File: src/rtl/maxpool2x2.sv
// 2x2 / stride-2 signed max-pooling stage fed by the binary conv engine's result stream.
// Horizontal pair maxima of even rows are parked in a half-row buffer and merged on odd rows.
module maxpool2x2 #(
    parameter int DW   = 32,
    parameter int MAXW = 24
) (
    input  logic          clk,
    input  logic          rst,
    input  logic          state,
    input  logic [DW-1:0] din,
    input  logic          ivalid,
    input  logic          idone,
    output logic [DW-1:0] dout,
    output logic          ovalid,
    output logic          done
);

    localparam int CW = $clog2(MAXW);
    localparam int BN = MAXW / 2;
    localparam int BW = $clog2(BN);

    localparam logic [CW-1:0] W_L1 = CW'(MAXW);
    localparam logic [CW-1:0] W_L2 = CW'(8);

    logic [CW-1:0]        col;
    logic [CW-1:0]        row;
    logic [CW-1:0]        w_r;
    logic [CW-1:0]        w_cur;
    logic [CW-1:0]        w_last;
    logic [BW-1:0]        bidx;
    logic                 frame_start;
    logic                 last;
    logic signed [DW-1:0] sdin;
    logic signed [DW-1:0] hold;
    logic signed [DW-1:0] hmax;
    logic signed [DW-1:0] bval;
    logic signed [DW-1:0] pmax;
    logic signed [DW-1:0] row_buf [BN];

    // Width is taken from the layer select only at the first sample of a frame.
    always_comb begin
        frame_start = (col == '0) && (row == '0);
        w_cur       = frame_start ? (state ? W_L2 : W_L1) : w_r;
        w_last      = w_cur - CW'(1);
        last        = (col == w_last) && (row == w_last);
        bidx        = BW'(col >> 1);
        sdin        = $signed(din);
        bval        = row_buf[bidx];
        hmax        = (sdin > hold) ? sdin : hold;
        pmax        = (hmax > bval) ? hmax : bval;
    end

    // idone is applied after the coincident sample so that sample still counts.
    always_ff @(posedge clk or posedge rst) begin
        if (rst) begin
            col    <= '0;
            row    <= '0;
            w_r    <= W_L1;
            dout   <= '0;
            ovalid <= 1'b0;
            done   <= 1'b0;
        end else begin
            ovalid <= 1'b0;
            done   <= 1'b0;
            if (ivalid) begin
                if (frame_start) begin
                    w_r <= w_cur;
                end
                if (col[0] && row[0]) begin
                    dout   <= pmax;
                    ovalid <= 1'b1;
                    done   <= last;
                end
                if (col == w_last) begin
                    col <= '0;
                    row <= (row == w_last) ? '0 : row + CW'(1);
                end else begin
                    col <= col + CW'(1);
                end
            end
            if (idone) begin
                col <= '0;
                row <= '0;
            end
        end
    end

    // Datapath storage needs no reset; its contents are always rewritten before use.
    always_ff @(posedge clk) begin
        if (ivalid) begin
            if (!col[0]) begin
                hold <= sdin;
            end else if (!row[0]) begin
                row_buf[bidx] <= hmax;
            end
        end
    end

endmodule

File: config.mk
export PLATFORM = ihp-sg13g2
export DESIGN_NAME = maxpool2x2
export DESIGN_NICKNAME = d
export VERILOG_FILES = /design/src/rtl/maxpool2x2.sv
export SDC_FILE = /design/constraint.sdc
export NUM_CORES = 1
export LEC_CHECK = 0
export ABC_CLOCK_PERIOD_IN_PS = 2610
export BUFFER_PORTS_ARGS = -buffer_cell sg13g2_buf_1
export CAP_MARGIN = 20
export CORE_MARGIN = 22
export CORE_UTILIZATION = 40
export CTS_BUF_LIST = sg13g2_buf_4 sg13g2_buf_8
export DETAILED_ROUTE_END_ITERATION = 6
export PLACE_DENSITY = 0.6
export SYNTH_ARGS = -nofsm -noshare
export SYNTH_HDL_FRONTEND = slang
export SYNTH_SLANG_ARGS = --single-unit
File: constraint.sdc
create_clock -name clk -period 2.61 [get_ports clk]
set_input_delay 0.1305 -clock clk [delete_from_list [all_inputs] [get_ports clk]]
set_output_delay 0.1305 -clock clk [all_outputs]
set_load 0.005 [all_outputs]
==> impl_metrics.csv <==
group,metric,value,unit
worst_setup_path,endpoint_kind,"register",
min_path,hold_path_class,"in -> reg",
synthesis,synth_compound_area_share,13.81,%
timing,period_minus_slack,3000,ps
timing,worst_pin_slew,637.9,ps
min_path,hp-start,"din[4]",
power_and_ir_drop,power,19.67,mW
clock_tree,ctsHtreeMaxLevel,4,
placement,dp_slack,-601.6,ps
placement,place_inst,3433,
synthesis,synth_cells,2594,
power_and_ir_drop,p_sw_share,23.30,%
placement,post-dp-hpwl,79330,µm
worst_setup_path,cp_max_fo,8,
layout,area_growth,19.64,%
timing,skew,13.75,ps
global_route,track_usage,8.815,%
run,drv_cap,0,
synthesis,syn_area_per_cell,17.61,µm²
synthesis,synth-xor-area-share,0.9533,%
power_and_ir_drop,p_leak,3959,nW
worst_setup_path,critPathLaunchType,"register",
layout,nets,3585,
timing,fmax,0.3333,GHz
power_and_ir_drop,power_density,359.8,mW/mm²
run_status,status,"finished with violations",
worst_setup_path,startpoint,"hold[26]$_DFFE_PP_",
run_status,violations,"max-fanout violations, negative setup slack",
timing,hold_viol,0,
worst_setup_path,cp.arrival,3230,ps
global_route,grt_pass1_wl,154000,µm
routing,final_antenna_net_count,0,
worst_setup_path,required,2840,ps
synthesis,synth_comb_area_leader,"simple AND/OR/NAND/NOR gates",
floorplan,die_area,0.1459,mm²
floorplan,well_tap_count,0,
routing,first_pass_iters,5,
routing,drc_errors,0,
timing,drv_fanout,1,
placement,portBuffers,70,
layout,final_cells,3553,
synthesis,synth_warnings,1,
floorplan,start_util,40.24,%
placement,place_area,0.05211,mm²
clock_tree,clock_path_buffers,3,
layout,diodes,0,
synthesis,ys_seq_elements,465,
clock_tree,cts_made_buffers,76,
routing,drt-total-wl,100200,µm
synthesis,synthSimpleGateAreaFrac,16.94,%
layout,layout_commonest_cell,"buf_1",
worst_setup_path,crit_type,"reg -> reg",
floorplan,core,0.1135,mm²
worst_setup_path,slowest_delay,240,ps
synthesis,synth_flop_cell,"dfrbpq_1",
clock_tree,clk_latency,360,ps
routing,wire_per_inst,28.20,µm
synthesis,ys_seq_area_share,49.87,%
layout,drive_above_1_share,8.922,%
layout,mostFrequentLayoutCells,"584 x buf_1, 460 x dfrbpq_1, 453 x nor2_1",
min_path,holdPathStages,4,
floorplan,die_w,381.9,µm
synthesis,syn-cell-area,0.04568,mm²
global_route,grt_max_degree,17,
floorplan,rows,89,
power_and_ir_drop,p_sw,4.581,mW
timing,post-route-period-util,114.9,%
worst_setup_path,slowest_stage,"or2_2",
floorplan,fp.dieH,381.9,µm
floorplan,ios,71,
placement,gp_congestion,0.5201,
power_and_ir_drop,combPwrFrac,22.7,%
clock_tree,clk_pin_slew,30,ps
timing,rsz0062_at_grt,"true",
layout,final_util,48.14,%
clock_tree,cts_tree,"built",
routing,via_per_inst,6.138,
power_and_ir_drop,peakVddDrop,5.426,mV
global_route,grt_pass1_vias,22165,
synthesis,netlist-cell-type-count,39,
timing,slew_viol_final,0,
timing,finalSetupViolCount,31,
synthesis,yosys-mux-area-fraction,10.11,%
routing,via_count,21810,
layout,final_cell_area,0.05465,mm²
worst_setup_path,timing.rr.start,"hold[26]$_DFFE_PP_",
power_and_ir_drop,intPower,15.08,mW
routing,drt-initial-drc-count,1294,
clock_tree,cts_root_buf,"buf_8",
global_route,antenna_found_initial,0,
clock_tree,cts.sinks,465,
global_route,grt_overflow,0,
power_and_ir_drop,power_frac_clock,21.1,%
worst_setup_path,ff2ff_path_depth,25,
power_and_ir_drop,pwr-share-seq,56.2,%
timing,maxSlewHeadroom,74.56,%
timing,worst_slack,-390.2,ps
[cell usage after synthesis (8+ instances only)]
cell type,count,area share (%)
buf_2,40,0.79
mux2_1,53,2.1
xnor2_1,14,0.44
nor4_1,45,1.1
nand2b_1,57,1.1
a21oi_1,450,8.9
o21ai_1,131,2.6
mux4_1,96,8.0
nand4_1,12,0.29
nand2_1,80,1.3
a21o_1,8,0.22
nor4_2,12,0.57
nand3_1,88,1.7
buf_4,38,1.2
dfrbpq_1,465,50
xor2_1,16,0.51
inv_1,47,0.56
a221oi_1,29,0.92
nor2b_1,34,0.68
or2_1,8,0.16
nor2_1,453,7.2
or4_1,10,0.32
nor3_1,46,0.91
a22oi_1,45,1.1
buf_8,35,1.8
and2_1,42,0.83
buf_1,200,3.2
[sequential cells by signal, summed over array words and instances (netlist names)]
signal and flops:
row_buf 384, dout 32, hold 32, col 5, row 5, w_r 5
done 1, ovalid 1
[worst paths after layout]
path / endpoint / slack [ps]
min in group asynchronous: dout[11]$_DFFE_PP0P_ / 310
worst max register to register: dout[6]$_DFFE_PP0P_ / -390
worst min register to register: row_buf[4][26]$_DFFE_PP_ / 300
worst max-delay path: dout[6]$_DFFE_PP0P_ / -390
max in group asynchronous: dout[15]$_DFFE_PP0P_ / 1960
worst min-delay path: hold[4]$_DFFE_PP_ / 70
[critical path, delay by kind of cell (launching register included)]
family                 cells  cell delay, ps
DFF                        1             190
buffers and inverters     12            1110
and+or+nand+nor            9            1170
AOI/OAI and AO/OA          4             410
[through the flow]
stage               hold WS, ps  TNS [ps]
global placement          290.8    -15840
detailed placement        292.7    -17860
global route              34.53    -18570
finish                    69.99    -11410
CTS                       23.42     -9962
floorplan                 183.2         0
[cell type report]
cell class | count | area [µm²]
clock buffers | 81 | 1911
clock inverters | 2 | 23.59
fillers | 6637 | 58870
inverters | 50 | 281.2
multi-input cells | 1758 | 19170
flip-flops and latches | 465 | 22790
tie cells | 416 | 3019
repair buffers | 781 | 7463
[metal layers]
metal / wire (µm) / track usage, % / vias up / part of all wire [%]
Metal5: 76 / 0 / - / 0.076
Metal4: 4037 / 0.4390 / 9 / 4.0
Metal3: 44160 / 14.10 / 619 / 44
Metal2: 51920 / 21.50 / 10190 / 52
Metal1: - / - / 10992 / -
[kinds of logic after synthesis]
family          after synthesis
simple gates                914
other cells                   1
compound gates              665
mux                         149
xor+xnor                     30
buf+inv                     370
flops                       465
[power by group through the flow]
stage	combinational (mW)	sequential, mW	clock (mW)
floorplan	2.76	11.0	0
global placement	4.24	11.1	0
detailed placement	4.32	11.2	0
CTS	4.38	11.1	4.19
global route	4.91	11.1	4.45
finish	4.46	11.1	4.14
[repair_timing]
action / 4_1_cts / 5_1_grt
hold endpoints to repair: 2 / 0
endpoints found under the setup margin: 31 / 94
resized for setup: 28 / 34
cloned: 0 / 0
setup buffers: 14 / 22
hold buffers: 2 / 0
pin swaps: 31 / 41
Note: power is estimated with default switching activity, not from simulation.
